`src/rtl/data_pair_id_alloc_pkg.sv`:
```
// data_pair_id_alloc_pkg
// Shared types for the key-to-ID allocator: the allocator FSM state.
package data_pair_id_alloc_pkg;

  typedef enum logic [1:0] {
    ST_IDLE = 2'd0,
    ST_RESP = 2'd1,
    ST_DEL  = 2'd2
  } alloc_state_t;

endpackage

```
`src/rtl/data_pair_id_alloc_if.sv`:
```
// data_pair_id_alloc_if
// Bundles every handshake of the allocator.
//   req  : key request in        (req_valid/req_ready/req_data)
//   rsp  : ID response out       (rsp_valid/rsp_ready/rsp_data/rsp_hit/rsp_err)
//   pair : new {key,id} binding  (pair_valid/pair_ready/pair_data)
//   rel  : ID release in         (rel_valid/rel_ready/rel_data, rel_err pulse)
//   del  : delete toward the map (del_valid/del_ready/del_data)
//   used : bound slot count
// slave = allocator side, master = client/map side.
interface data_pair_id_alloc_if #(
  parameter int unsigned ISIZE = 8,
  parameter int unsigned OSIZE = 3,
  parameter int unsigned NUM   = 8
);
  import data_pair_id_alloc_pkg::*;

  logic                      req_valid;
  logic                      req_ready;
  logic [ISIZE-1:0]          req_data;
  logic                      rsp_valid;
  logic                      rsp_ready;
  logic [OSIZE-1:0]          rsp_data;
  logic                      rsp_hit;
  logic                      rsp_err;
  logic                      pair_valid;
  logic                      pair_ready;
  logic [ISIZE+OSIZE-1:0]    pair_data;
  logic                      rel_valid;
  logic                      rel_ready;
  logic [OSIZE-1:0]          rel_data;
  logic                      del_valid;
  logic                      del_ready;
  logic [OSIZE-1:0]          del_data;
  logic                      rel_err;
  logic [$clog2(NUM+1)-1:0]  used;

  modport slave (
    input  req_valid, req_data, rsp_ready, pair_ready, rel_valid, rel_data, del_ready,
    output req_ready, rsp_valid, rsp_data, rsp_hit, rsp_err, pair_valid, pair_data,
           rel_ready, del_valid, del_data, rel_err, used
  );

  modport master (
    output req_valid, req_data, rsp_ready, pair_ready, rel_valid, rel_data, del_ready,
    input  req_ready, rsp_valid, rsp_data, rsp_hit, rsp_err, pair_valid, pair_data,
           rel_ready, del_valid, del_data, rel_err, used
  );

endinterface

```
`src/rtl/data_pair_id_alloc_first_free.sv`:
```
// data_pair_first_free
// Combinational lowest-zero finder over the slot valid vector.
//   vld      : slot occupied flags
//   idx      : index of the lowest free slot (0 when none)
//   any_free : at least one slot is free
module data_pair_first_free #(
  parameter int unsigned NUM = 8,
  parameter int unsigned IW  = $clog2(NUM)
) (
  input  logic [NUM-1:0] vld,
  output logic [IW-1:0]  idx,
  output logic           any_free
);

  always_comb begin
    idx      = '0;
    any_free = 1'b0;
    for (int unsigned i = 0; i < NUM; i++) begin
      if (!vld[i] && !any_free) begin
        idx      = IW'(i);
        any_free = 1'b1;
      end
    end
  end

endmodule

```
`src/rtl/data_pair_id_alloc.sv`:
```
// data_pair_id_alloc
// Key-to-ID allocator feeding a downstream pair map. A request returns the
// existing ID on a hit, else binds the lowest free slot and emits {key,id}
// on the pair channel. Releases free a slot and emit a delete.
//   clk  : rising-edge clock
//   rst  : asynchronous active-high reset
//   bus  : all handshakes (see data_pair_id_alloc_if)
module data_pair_id_alloc
  import data_pair_id_alloc_pkg::*;
#(
  parameter int unsigned ISIZE = 8,
  parameter int unsigned OSIZE = 3,
  parameter int unsigned NUM   = 8
) (
  input  logic                  clk,
  input  logic                  rst,
  data_pair_id_alloc_if.slave   bus
);

  localparam int unsigned UW = $clog2(NUM+1);

  alloc_state_t       state;
  logic [ISIZE-1:0]   key [NUM];
  logic [NUM-1:0]     vld;
  logic [UW-1:0]      used_q;

  logic               hit;
  logic [OSIZE-1:0]   hit_idx;
  logic [OSIZE-1:0]   free_idx;
  logic               any_free;
  logic               rel_ok;
  logic               rsp_done;
  logic               pair_done;

  data_pair_first_free #(.NUM(NUM), .IW(OSIZE)) u_first_free (
    .vld      (vld),
    .idx      (free_idx),
    .any_free (any_free)
  );

  // Only occupied slots take part in the lookup.
  always_comb begin
    hit     = 1'b0;
    hit_idx = '0;
    for (int unsigned i = 0; i < NUM; i++) begin
      if (vld[i] && key[i] == bus.req_data && !hit) begin
        hit     = 1'b1;
        hit_idx = OSIZE'(i);
      end
    end
  end

  always_comb begin
    rel_ok    = (32'(bus.rel_data) < NUM) && vld[bus.rel_data];
    // A channel counts as done if already idle or handshaking this cycle.
    rsp_done  = !bus.rsp_valid  || bus.rsp_ready;
    pair_done = !bus.pair_valid || bus.pair_ready;
  end

  assign bus.req_ready = (state == ST_IDLE);
  assign bus.rel_ready = (state == ST_IDLE) && !bus.req_valid;
  assign bus.used      = used_q;

  always_ff @(posedge clk or posedge rst) begin
    if (rst) begin
      state          <= ST_IDLE;
      vld            <= '0;
      for (int unsigned i = 0; i < NUM; i++) key[i] <= '0;
      used_q         <= '0;
      bus.rsp_valid  <= 1'b0;
      bus.rsp_data   <= '0;
      bus.rsp_hit    <= 1'b0;
      bus.rsp_err    <= 1'b0;
      bus.pair_valid <= 1'b0;
      bus.pair_data  <= '0;
      bus.del_valid  <= 1'b0;
      bus.del_data   <= '0;
      bus.rel_err    <= 1'b0;
    end else begin
      bus.rel_err <= 1'b0;
      case (state)
        ST_IDLE: begin
          if (bus.req_valid) begin
            bus.rsp_valid <= 1'b1;
            state         <= ST_RESP;
            if (hit) begin
              bus.rsp_data <= hit_idx;
              bus.rsp_hit  <= 1'b1;
              bus.rsp_err  <= 1'b0;
            end else if (any_free) begin
              key[free_idx]  <= bus.req_data;
              vld[free_idx]  <= 1'b1;
              used_q         <= used_q + UW'(1);
              bus.rsp_data   <= free_idx;
              bus.rsp_hit    <= 1'b0;
              bus.rsp_err    <= 1'b0;
              bus.pair_valid <= 1'b1;
              bus.pair_data  <= {bus.req_data, free_idx};
            end else begin
              bus.rsp_data <= '0;
              bus.rsp_hit  <= 1'b0;
              bus.rsp_err  <= 1'b1;
            end
          end else if (bus.rel_valid) begin
            if (rel_ok) begin
              vld[bus.rel_data] <= 1'b0;
              used_q            <= used_q - UW'(1);
              bus.del_valid     <= 1'b1;
              bus.del_data      <= bus.rel_data;
              state             <= ST_DEL;
            end else begin
              bus.rel_err <= 1'b1;
            end
          end
        end
        ST_RESP: begin
          if (bus.rsp_valid && bus.rsp_ready)   bus.rsp_valid  <= 1'b0;
          if (bus.pair_valid && bus.pair_ready) bus.pair_valid <= 1'b0;
          if (rsp_done && pair_done)            state          <= ST_IDLE;
        end
        ST_DEL: begin
          if (bus.del_ready) begin
            bus.del_valid <= 1'b0;
            state         <= ST_IDLE;
          end
        end
        default: state <= ST_IDLE;
      endcase
    end
  end

endmodule

```
`src/flat_wrapper.sv`:
```
// flat-port wrapper written by rule: the top's interface ports become plain ports
module data_pair_id_alloc_flat import data_pair_id_alloc_pkg::*;
#(
  parameter int unsigned ISIZE = 8,
  parameter int unsigned OSIZE = 3,
  parameter int unsigned NUM   = 8
)
  (clk, rst, bus_req_valid, bus_req_data, bus_rsp_ready, bus_pair_ready, bus_rel_valid, bus_rel_data, bus_del_ready, bus_req_ready, bus_rsp_valid, bus_rsp_data, bus_rsp_hit, bus_rsp_err, bus_pair_valid, bus_pair_data, bus_rel_ready, bus_del_valid, bus_del_data, bus_rel_err, bus_used);
  data_pair_id_alloc_if #(.ISIZE(ISIZE), .OSIZE(OSIZE), .NUM(NUM)) bus_i ();
  input  logic clk;
  input  logic rst;
  input wire logic [$bits(bus_i.req_valid)-1:0] bus_req_valid;
  input wire logic [$bits(bus_i.req_data)-1:0] bus_req_data;
  input wire logic [$bits(bus_i.rsp_ready)-1:0] bus_rsp_ready;
  input wire logic [$bits(bus_i.pair_ready)-1:0] bus_pair_ready;
  input wire logic [$bits(bus_i.rel_valid)-1:0] bus_rel_valid;
  input wire logic [$bits(bus_i.rel_data)-1:0] bus_rel_data;
  input wire logic [$bits(bus_i.del_ready)-1:0] bus_del_ready;
  output wire logic [$bits(bus_i.req_ready)-1:0] bus_req_ready;
  output wire logic [$bits(bus_i.rsp_valid)-1:0] bus_rsp_valid;
  output wire logic [$bits(bus_i.rsp_data)-1:0] bus_rsp_data;
  output wire logic [$bits(bus_i.rsp_hit)-1:0] bus_rsp_hit;
  output wire logic [$bits(bus_i.rsp_err)-1:0] bus_rsp_err;
  output wire logic [$bits(bus_i.pair_valid)-1:0] bus_pair_valid;
  output wire logic [$bits(bus_i.pair_data)-1:0] bus_pair_data;
  output wire logic [$bits(bus_i.rel_ready)-1:0] bus_rel_ready;
  output wire logic [$bits(bus_i.del_valid)-1:0] bus_del_valid;
  output wire logic [$bits(bus_i.del_data)-1:0] bus_del_data;
  output wire logic [$bits(bus_i.rel_err)-1:0] bus_rel_err;
  output wire logic [$bits(bus_i.used)-1:0] bus_used;
  assign bus_i.req_valid = bus_req_valid;
  assign bus_i.req_data = bus_req_data;
  assign bus_i.rsp_ready = bus_rsp_ready;
  assign bus_i.pair_ready = bus_pair_ready;
  assign bus_i.rel_valid = bus_rel_valid;
  assign bus_i.rel_data = bus_rel_data;
  assign bus_i.del_ready = bus_del_ready;
  assign bus_req_ready = bus_i.req_ready;
  assign bus_rsp_valid = bus_i.rsp_valid;
  assign bus_rsp_data = bus_i.rsp_data;
  assign bus_rsp_hit = bus_i.rsp_hit;
  assign bus_rsp_err = bus_i.rsp_err;
  assign bus_pair_valid = bus_i.pair_valid;
  assign bus_pair_data = bus_i.pair_data;
  assign bus_rel_ready = bus_i.rel_ready;
  assign bus_del_valid = bus_i.del_valid;
  assign bus_del_data = bus_i.del_data;
  assign bus_rel_err = bus_i.rel_err;
  assign bus_used = bus_i.used;
  data_pair_id_alloc #(.ISIZE(ISIZE), .OSIZE(OSIZE), .NUM(NUM)) u_core (.clk(clk), .rst(rst), .bus(bus_i));
endmodule
```
`config.mk`:
```
export PLATFORM = ihp-sg13g2
export DESIGN_NAME = data_pair_id_alloc_flat
export DESIGN_NICKNAME = d
export VERILOG_FILES = /design/src/rtl/data_pair_id_alloc_pkg.sv /design/src/rtl/data_pair_id_alloc_if.sv /design/src/rtl/data_pair_id_alloc_first_free.sv /design/src/rtl/data_pair_id_alloc.sv /design/src/flat_wrapper.sv
export SDC_FILE = /design/constraint.sdc
export NUM_CORES = 1
export LEC_CHECK = 0
export BUFFER_PORTS_ARGS = -buffer_cell sg13g2_buf_4
export CAP_MARGIN = 20
export CELL_PAD_IN_SITES_DETAIL_PLACEMENT = 0
export CELL_PAD_IN_SITES_GLOBAL_PLACEMENT = 1
export CORE_MARGIN = 20
export CORE_UTILIZATION = 40
export CTS_CLUSTER_SIZE = 6
export DETAILED_ROUTE_END_ITERATION = 10
export GPL_ROUTABILITY_DRIVEN = 0
export GPL_TIMING_DRIVEN = 0
export PLACE_DENSITY = 0.75
export SETUP_SLACK_MARGIN = 0.5
export SYNTH_ARGS = -nofsm -noshare
export SYNTH_HDL_FRONTEND = slang
export SYNTH_HIERARCHICAL = 1
export SYNTH_SLANG_ARGS = --single-unit
```
`constraint.sdc`:
```
create_clock -name clk -period 2.8 [get_ports clk]
set_clock_uncertainty 0.2 [all_clocks]
set_input_delay 0.42 -clock clk [delete_from_list [all_inputs] [get_ports clk]]
set_output_delay 0.42 -clock clk [all_outputs]
set_load 0.02 [all_outputs]
```
==> flow_summary.json, run 1 <==
{
  "path_delay_family": "buffers and inverters",
  "finalHoldViolCount": 0,
  "grt_max_degree": 17,
  "coreArea_um2": 23510,
  "hp-class": "in2reg",
  "max_freq_mhz": 458.7,
  "antenna_found_initial": 0,
  "syn_nets": 469,
  "track_usage_pct": 6.515,
  "p_per_area_nw_per_um2": 497.5,
  "worstSkewPairLatency_ns": 0.29,
  "initial_utilization_pct": 41.44,
  "final_common_cell": "dfrbpq_1",
  "placed_cell_area_um2": 10530,
  "holdPathStages": 2,
  "final_layout_size_suffix_gt1_share_pct": 20.07,
  "cap_violations": 0,
  "avgSynthCellArea_um2": 21.60,
  "grt_remaining_overflow": 0,
  "seq_area_frac_synth_pct": 50.78,
  "rsz0062_at_grt": "no",
  "violations": "fanout limit",
  "critPathCaptureType": "flop",
  "cp_slowest_stage_delay_ns": 0.20,
  "dieArea_um2": 38440,
  "relSlewSlack_pct": 86.17,
  "diodes": 0,
  "synthFlopType": "dfrbpq_1",
  "io_buffer_count": 35,
  "path_depth": 14,
  "synth_top_area_share_pct": 50.78,
  "fp-row-count": 40,
  "layout_common_cells": "dfrbpq_1 (101), mux2_1 (68), xor2_1 (55), buf_4 (43), buf_1 (36)",
  "die_x_um": 196.1,
  "reg2reg_depth": 9,
  "wl_metal2_mm": 9.808,
  "use_metal3_pct": 10.69,
  "vias": 3628,
  "ys_ff_latch": 101,
  "taps": 0,
  "final_nets": 562,
  "cp_cell_sequence": "buf_16, buf_16, buf_2, xor2_1, nor3_2, nand4_1, nand4_1, buf_4, or4_1, buf_8, nor4_2, buf_8, buf_2, mux2_1",
  "r2r-start": "u_core/vld[0]",
  "grtUsagemetal2_pct": 15.93,
  "fin_tns_setup_ns": 0,
  "dp_hpwl_mm": 14.02,
  "setup_viol": 0,
  "post_drt_wl_per_cell_um": 33.52,
  "drt-pass1-iter-count": 4,
  "clockRootBuffer": "buf_8",
  "cts_buffer_depth": 2,
  "cts_made_buffers": 17,
  "final_util_pct": 48.36,
  "clk_pin_slew_ns": 0.03,
  "drc": 0,
  "slew_violations": 0,
  "finalCritPeriodShare_pct": 77.85,
  "grt_pass1_vias": 3840,
  "grt_pass1_wl_mm": 28.02,
  "synth_warnings": 5,
  "ir_worst_vdd_mv": 4.153,
  "cts.sinks": 101,
  "final_antenna_net_count": 0,
  "final_area_um2": 11370,
  "cp-startpoint": "bus_req_data[6]",
  "cp_max_fo": 8,
  "metal4_usage_pct": 0,
  "htreeDepth": 4,
  "fp.dieH_um": 196.1,
  "critPathKind": "in2reg",
  "worstPathArrival_ns": 2.16,
  "wl_metal4_um": 322,
  "boundaryPins": 47,
  "drtIter0Drc": 142,
  "gr-max-usage-layer": "Metal2",
  "area_delta_synth_final_pct": 16.72,
  "min_period_ns": 2.180,
  "fillCellCount": 1279,
  "synthTopCellsByArea": "dfrbpq_1 (51%), mux2_1 (13%), xor2_1 (8.2%), buf_16 (3.7%), buf_8 (2.7%)",
  "wl_mm": 18.53,
  "vias_per_cell": 6.561,
  "path_buf_inv": 7,
  "cts_tree": "done",
  "critPathRequiredTime_ns": 2.78,
  "crit_slowest_cell": "mux2_1",
  "dr_wl_metal3_mm": 8.404,
  "leakagePower_nw": 856.7,
  "min_from": "bus_del_ready",
  "status": "finished, violations left",
  "crit_path_start_kind": "input port",
  "worst_slew_pin_slew_ns": 0.3468,
  "yosys.cell_types.count": 35,
  "synth_area_um2": 9743,
  "drv_fanout": 1,
  "syn_inst": 451,
  "yosys.area.top_type": "dfrbpq_1"
}
[stage by stage]
step	setup WS, ns	hold WS (ns)	std cells	power [W]
detailed placement	0.03132	0.07443	524	0.004371
CTS	0.5107	0.06092	552	0.005690
global placement	0.6037	0.07361	486	0.004310
floorplan	0.8424	0.1069	451	0.003874
finish	0.6201	0.07968	553	0.005657
global route	0.5064	0.04997	553	0.005878
[power breakdown]
group          total [W]  switching [W]  internal [W]
registers        0.00298       0.000256       0.00273
clock network    0.00131       0.000442      0.000867
logic            0.00136       0.000602      0.000763
total            0.00566        0.00130       0.00436
[state kept, by name, indices dropped and copies added, names as in the netlist]
| register | cells |
|---|---|
| u_core/bus.del_data | 3 |
| u_core/bus.del_valid | 1 |
| u_core/bus.pair_data | 11 |
| u_core/bus.pair_valid | 1 |
| u_core/bus.rel_err | 1 |
| u_core/bus.rsp_data | 3 |
| u_core/bus.rsp_err | 1 |
| u_core/bus.rsp_hit | 1 |
| u_core/bus.rsp_valid | 1 |
| u_core/bus.used | 4 |
| u_core/key | 64 |
| u_core/state | 2 |
| u_core/vld | 8 |
[repair_timing]
| item | in CTS | in global routing |
|---|---|---|
| gates resized for setup | 3 | 9 |
| endpoints found under the setup margin | 26 | 56 |
| pin swaps | 0 | 1 |
| hold endpoints to repair | 0 | 0 |
| hold buffers | 0 | 0 |
| setup buffers | 0 | 1 |
[per-layer routing]
layer | share of wire [%] | vias to the layer above
Metal1 | - | 1822
Metal4 | 1.7 | 0
Metal3 | 45 | 76
Metal2 | 53 | 1730
Metal5 | 0 | -
[path summary, 6_finish.rpt]
path	to	slack, ns
min reg2reg	u_core/bus.used[3]	0.08
max reg2reg	u_core/key[9]	0.69
max in group asynchronous	u_core/key[32]	1.49
min	u_core/bus.del_valid	0.08
max	u_core/key[6]	0.62
min in group asynchronous	u_core/bus.used[2]	0.32
[cell usage after synthesis, types with 5 or more instances]
cell type	instances
mux2_1	68
buf_16	8
mux2_2	7
dfrbpq_1	101
buf_1	8
a22oi_1	7
nand2b_1	7
nor4_1	11
o21ai_1	15
nand4_1	11
xnor2_1	14
nand2_1	18
xor2_1	55
inv_1	14
nor3_1	9
nor2_1	16
nand3_1	8
a21oi_1	14
and2_1	5
buf_4	8
buf_8	11
[area by class of cell]
type	instances	area, um^2	area share, %
Timing Repair Buffer	74	811.0	7.131
Clock buffer	17	749.3	6.589
Sequential cell	101	4948	43.51
Buffer	39	832.8	7.323
Multi-Input combinational cell	297	3894	34.24
Clock inverter	11	59.88	0.5265
Inverter	14	78.02	0.6860
[kinds of logic after synthesis]
| kind of cell | count (synthesis) | share of synthesized area (%) |
|---|---|---|
| compound gates | 42 | 4.299 |
| flops | 101 | 50.78 |
| simple gates | 111 | 11.21 |
| buf+inv | 53 | 9.330 |
| mux | 75 | 14.10 |
| xor+xnor | 69 | 10.28 |
Note: power is estimated with default switching activity, not from simulation.
==> run 2: changes to the inputs <==
==> constraint.sdc (replaced) <==
create_clock -name clk -period 2.2 [get_ports clk]
set_clock_uncertainty 0.2 [all_clocks]
set_input_delay 0.33 -clock clk [delete_from_list [all_inputs] [get_ports clk]]
set_output_delay 0.33 -clock clk [all_outputs]
set_load 0.02 [all_outputs]
==> flow_summary.json, run 2 (synthesis gave the netlist of run 1 again) <==
{
  "status": "finished, violations left",
  "violations": "fanout limit",
  "fin_tns_setup_ns": 0,
  "min_from": "bus_pair_ready",
  "vias": 3899,
  "largest_registers": "u_core/key: 64 flops, u_core/bus.pair_data: 11 flops, u_core/vld: 8 flops",
  "htreeDepth": 4,
  "p_per_area_nw_per_um2": 591.9,
  "reg2reg_to": "u_core/bus.pair_data[4]",
  "critPathCaptureType": "flop",
  "largest_reg_flops": 64,
  "antenna_found_initial": 0,
  "critPathRequiredTime_ns": 2.18,
  "setup_viol": 0,
  "regToRegSetupSlack_ns": 0.28,
  "grt_remaining_overflow": 0,
  "slew_violations": 0,
  "relSlewSlack_pct": 89.49,
  "dp.cells": 523,
  "drtIter0Drc": 213,
  "r2r-start": "u_core/key[53]",
  "dp_slack_ns": -0.5170,
  "wl_metal2_mm": 10.79,
  "clockRootBuffer": "buf_8",
  "io_buffer_count": 35,
  "cts_tree": "done",
  "cap_violations": 0,
  "fp-row-count": 40,
  "min_period_ns": 1.922,
  "crit_path_start_kind": "input port",
  "whs_endpoint": "u_core/bus.pair_valid",
  "hold_ws_ns": 0.06447,
  "pwr-share-comb_pct": 27.2,
  "taps": 0,
  "post_drt_wl_per_cell_um": 33.63,
  "pwr-share-clk_pct": 22.3,
  "grt_pass1_wl_mm": 30.07,
  "reg2reg_depth": 11,
  "coreArea_um2": 23510,
  "switchingPower_w": 0.001770,
  "dieArea_um2": 38440,
  "diodes": 0,
  "drt-pass1-iter-count": 4,
  "cts.sinks": 101,
  "rsz0062_at_grt": "yes",
  "ir_worst_vdd_mv": 7.496,
  "grt_max_degree": 17,
  "vias_per_cell": 6.477,
  "cts_buffer_depth": 2,
  "dr_wl_metal3_mm": 8.889,
  "switching_share_pct": 23.50,
  "worstSkewPairLatency_ns": 0.31,
  "cp_max_fo": 8,
  "final_layout_size_suffix_gt1_share_pct": 28.90,
  "initial_utilization_pct": 41.44,
  "clk_pin_slew_ns": 0.03,
  "final_antenna_net_count": 0,
  "cts_made_buffers": 17,
  "worstPathArrival_ns": 1.90,
  "max_freq_mhz": 520.3,
  "wl_metal4_um": 563,
  "finalHoldViolCount": 0,
  "worst_slew_pin_slew_ns": 0.2636,
  "fp.dieH_um": 196.1,
  "largest_register": "u_core/key",
  "finalCritPeriodShare_pct": 87.36,
  "hp-class": "in2reg",
  "track_usage_pct": 7.053,
  "die_x_um": 196.1,
  "area_delta_synth_final_pct": 30.60,
  "wl_mm": 20.25,
  "leakagePower_nw": 800.5,
  "drc": 0,
  "pwr-share-seq_pct": 50.5,
  "boundaryPins": 47,
  "drv_fanout": 1,
  "fin_cells": 602,
  "final_nets": 611,
  "final_common_cell": "dfrbpq_1",
  "holdPathStages": 4,
  "grt_pass1_vias": 4148,
  "final_util_pct": 54.11,
  "layout_common_cells": "dfrbpq_1 (89), mux2_1 (68), xor2_1 (55), buf_1 (53), buf_4 (45)",
  "dp_hpwl_mm": 13.82,
  "critPathKind": "in2reg",
  "internal-power_w": 0.005761,
  "fin_ws_ns": 0.2780
}
run 2: layer usage:
metal / share of wire, % / GRT usage (%) / vias to the layer above
Metal4: 2.8 / 0.2180 / 0
Metal2: 53 / 17.45 / 1888
Metal1: - / - / 1939
Metal3: 44 / 11.25 / 72
Metal5: 0 / 0 / -
run 2: worst max-delay path by stage:
stage / from / to / slack, ns
6_report: bus_req_data[1] / u_core/key[17] / 0.28
5_1_grt: u_core/key[26] / u_core/key[17] / 0.18
4_1_cts: u_core/key[30] / u_core/key[34] / 0.30
3_5_place_dp: bus_req_data[6] / u_core/bus.used[3] / -0.52
3_3_place_gp: bus_req_data[6] / u_core/bus.used[3] / 0.07
2_1_floorplan: bus_req_data[2] / u_core/key[0] / 0.33
run 2: final cells by class:
type,count,area (um^2)
Buffer,39,907.2
Clock buffer,17,749.3
Clock inverter,11,59.88
Fill cell,1211,10790
Inverter,14,78.02
Multi-Input combinational cell,297,4059
Sequential cell,101,4970
Timing Repair Buffer,123,1901
run 2: power groups by stage:
| stage | clock [W] | sequential, W | combinational, W |
|---|---|---|---|
| 3_3_place_gp | 0 | 0.00380 | 0.00169 |
| 5_1_grt | 0.00177 | 0.00386 | 0.00219 |
| 2_1_floorplan | 0 | 0.00385 | 0.00109 |
| 4_1_cts | 0.00170 | 0.00380 | 0.00200 |
| 6_report | 0.00168 | 0.00381 | 0.00205 |
| 3_5_place_dp | 0 | 0.00381 | 0.00175 |
run 2: worst max-delay path, stage by stage:
cell and delay (ns):
buf_16 0.06, buf_16 0.07, buf_16 0.07, xor2_1 0.10, nor4_2 0.19, nand4_1 0.24, nand4_1 0.10, buf_4 0.12
buf_8 0.08, buf_8 0.07, nor4_2 0.04, nand3_1 0.06, buf_4 0.13, buf_16 0.08, mux2_2 0.17
run 2: repair_timing:
item                       CTS  global route
hold endpoints to repair     2             0
pin swaps                   25            21
setup buffers               33            16
resized for setup          107            22
hold buffers                 2             0
setup endpoints to repair   90            95
cloned                       0             0
run 2: stage by stage:
| stage | instance area (um^2) | power [W] |
|---|---|---|
| 2_1_floorplan | 9751 | 0.004933 |
| 3_3_place_gp | 10260 | 0.005490 |
| 3_5_place_dp | 10530 | 0.005558 |
| 4_1_cts | 12470 | 0.007498 |
| 5_1_grt | 12720 | 0.007827 |
| 6_report | 12720 | 0.007532 |
==> run 3: changes to the inputs <==
--- a/config.mk
+++ b/config.mk
@@ -19,5 +19,4 @@
 export SETUP_SLACK_MARGIN = 0.5
 export SYNTH_ARGS = -nofsm -noshare
 export SYNTH_HDL_FRONTEND = slang
-export SYNTH_HIERARCHICAL = 1
 export SYNTH_SLANG_ARGS = --single-unit
==> flow_summary.json, run 3 <==
{
  "io_buffer_count": 36,
  "drt-pass1-iter-count": 4,
  "track_usage_pct": 6.943,
  "finalCritPeriodShare_pct": 87.53,
  "crit_path_start_kind": "input port",
  "setup_viol": 0,
  "status": "finished, violations left",
  "final_area_um2": 12900,
  "diodes": 0,
  "syn_nets": 470,
  "cts_buffer_depth": 2,
  "synthFlopType": "dfrbpq_1",
  "dp_slack_ns": -0.5986,
  "syn_inst": 452,
  "fillCellCount": 1202,
  "yosys.cell_types.count": 33,
  "grt_pass1_vias": 4072,
  "fin_ws_ns": 0.2744,
  "avgSynthCellArea_um2": 21.42,
  "layout_common_cells": "dfrbpq_1 (91), buf_1 (86), mux2_1 (75), buf_16 (40), buf_4 (40)",
  "worstPathArrival_ns": 1.90,
  "yosys.area.top_type": "dfrbpq_1",
  "drv_fanout": 1,
  "cts_tree": "done",
  "finalHoldViolCount": 0,
  "relSlewSlack_pct": 87.83,
  "vias": 3871,
  "cts_made_buffers": 17,
  "seq_area_frac_synth_pct": 51.10,
  "dp_hpwl_mm": 13.46,
  "initial_utilization_pct": 41.31,
  "leakagePower_nw": 785.9,
  "cap_violations": 0,
  "worst_slew_pin_slew_ns": 0.3051,
  "final_nets": 637,
  "final_layout_size_suffix_gt1_share_pct": 25.96,
  "ys_ff_latch": 101,
  "hp-class": "in2reg",
  "clk_pin_slew_ns": 0.03,
  "regToRegSetupSlack_ns": 0.28,
  "synth_warnings": 1,
  "synth_area_um2": 9683,
  "final_util_pct": 55.04,
  "rsz0062_at_grt": "yes",
  "wl_mm": 19.78,
  "fp-row-count": 40,
  "slew_violations": 0,
  "coreArea_um2": 23440,
  "max_freq_mhz": 519.3,
  "cp_max_fo": 8,
  "ir_worst_vdd_mv": 22.45,
  "grt_remaining_overflow": 0,
  "synth_top_area_share_pct": 51.10,
  "placed_cell_area_um2": 10590,
  "final_antenna_net_count": 0,
  "synthTopCellsByArea": "dfrbpq_1 (51%), mux2_1 (14%), xor2_1 (5.2%), xnor2_1 (5.1%), buf_8 (3.2%)",
  "vias_per_cell": 6.164,
  "antenna_found_initial": 0,
  "dieArea_um2": 38260,
  "critPathCaptureType": "flop",
  "critPathRequiredTime_ns": 2.17,
  "htreeDepth": 4,
  "final_common_cell": "dfrbpq_1",
  "taps": 0,
  "min_period_ns": 1.926,
  "area_delta_synth_final_pct": 33.24,
  "p_per_area_nw_per_um2": 665.8,
  "worstSkewPairLatency_ns": 0.31,
  "drtIter0Drc": 145,
  "largest_reg_flops": 64,
  "largest_register": "u_core.key",
  "cts.sinks": 101,
  "largest_registers": "u_core.key: 64 flops, u_core.bus.pair_data: 11 flops, u_core.vld: 8 flops",
  "post_drt_wl_per_cell_um": 31.49,
  "grt_max_degree": 17,
  "boundaryPins": 47,
  "synthTopCellsByCount": "dfrbpq_1 (101), mux2_1 (75), xor2_1 (35), xnor2_1 (34), nand2_1 (25)",
  "clockRootBuffer": "buf_8",
  "fp.dieH_um": 195.6,
  "drc": 0,
  "synth.most_common_cell": "dfrbpq_1",
  "die_x_um": 195.6,
  "critPathKind": "in2reg",
  "violations": "fanout limit",
  "grt_pass1_wl_mm": 29.74
}
[run 3: changes by cell type in the layout (fill, tap and decap cells not counted), sizes merged, moves of 4 or more]
cell / before / now
nor3: 9 / 16
xor2: 55 / 35
or2: 5 / 0
nor4: 15 / 7
nand2b: 7 / 3
xnor2: 14 / 34
nand2: 19 / 25
buf: 177 / 205
nor2: 17 / 13
inv: 25 / 29
[run 3: report_power, final]
group,internal (W),total (W),switching [W]
sequential,0.00366,0.00401,0.000348
clock,0.00110,0.00168,0.000573
combinational,0.00171,0.00291,0.00120
total,0.00647,0.00859,0.00212
[run 3: worst paths after layout]
kind / startpoint / endpoint / cells after the start
hold / removal: bus_pair_ready / u_core.bus.pair_valid / 3
hold reg to reg: u_core.bus.used[3] / u_core.bus.used[3] / 1
min in group asynchronous: rst / u_core.key[8] / 4
max in group asynchronous: rst / u_core.key[21] / 6
setup reg to reg: u_core.key[18] / u_core.key[48] / 12
setup / recovery: bus_req_data[1] / u_core.bus.rsp_data[0] / 16
[run 3: cell type report]
class | count | area (um^2) | share of cell area, %
plain buffers | 41 | 1052 | 8.156
clock buffers | 17 | 749.3 | 5.808
clock inverters | 11 | 59.88 | 0.4641
inverters | 18 | 101.6 | 0.7875
multi-input cells | 292 | 4008 | 31.06
flip-flops and latches | 101 | 4966 | 38.49
repair buffers | 148 | 1965 | 15.23
[run 3: cells by family (layout without fill, tap and decap cells)]
family                    Yosys count  count (layout)  synth area share (%)
xor gates and xnor gates           69              69                 10.34
muxes                              77              77                 14.84
buffers and inverters              59             235                 8.807
and+or+nand+nor                   104             104                 10.62
AOI/OAI and AO/OA                  42              42                 4.288
DFF                               101             101                 51.10
[run 3: repair_timing]
item                                    in CTS  in global routing
endpoints found under the setup margin      90                 94
setup buffers                               55                 22
endpoints found under the hold margin        1                  0
gates resized for setup                     57                 54
pin swaps                                   26                 29
hold buffers                                 1                  0
[run 3: worst max-delay path, stage by stage]
cell      delay, ns
buf_16         0.07
buf_16         0.07
buf_16         0.07
xnor2_1        0.08
nand3_1        0.16
nor4_2         0.21
nor2_2         0.12
buf_1          0.10
buf_1          0.07
buf_1          0.06
buf_1          0.06
buf_1          0.07
buf_2          0.08
and2_2         0.10
a221oi_1       0.18
a22oi_1        0.08
[run 3: layer usage]
metal   vias up  share of wire, %  global-route usage (%)  wire length, um
Metal1     1977                 -                       -                -
Metal2     1817                54                   17.25            10650
Metal3       75                44                   11.18             8790
Metal4        2               1.6                       0              320
Metal5        -             0.066                       0               13
[run 3: metrics by stage]
step	hold slack, ns	setup TNS [ns]	std cells	power [W]
global route	0.02831	0	628	0.008955
floorplan	0.09402	0	452	0.005542
finish	0.04048	0	628	0.008591
CTS	0.02271	0	606	0.008289
global placement	0.07383	0	488	0.006183
detailed placement	0.07700	-16.96	522	0.006262
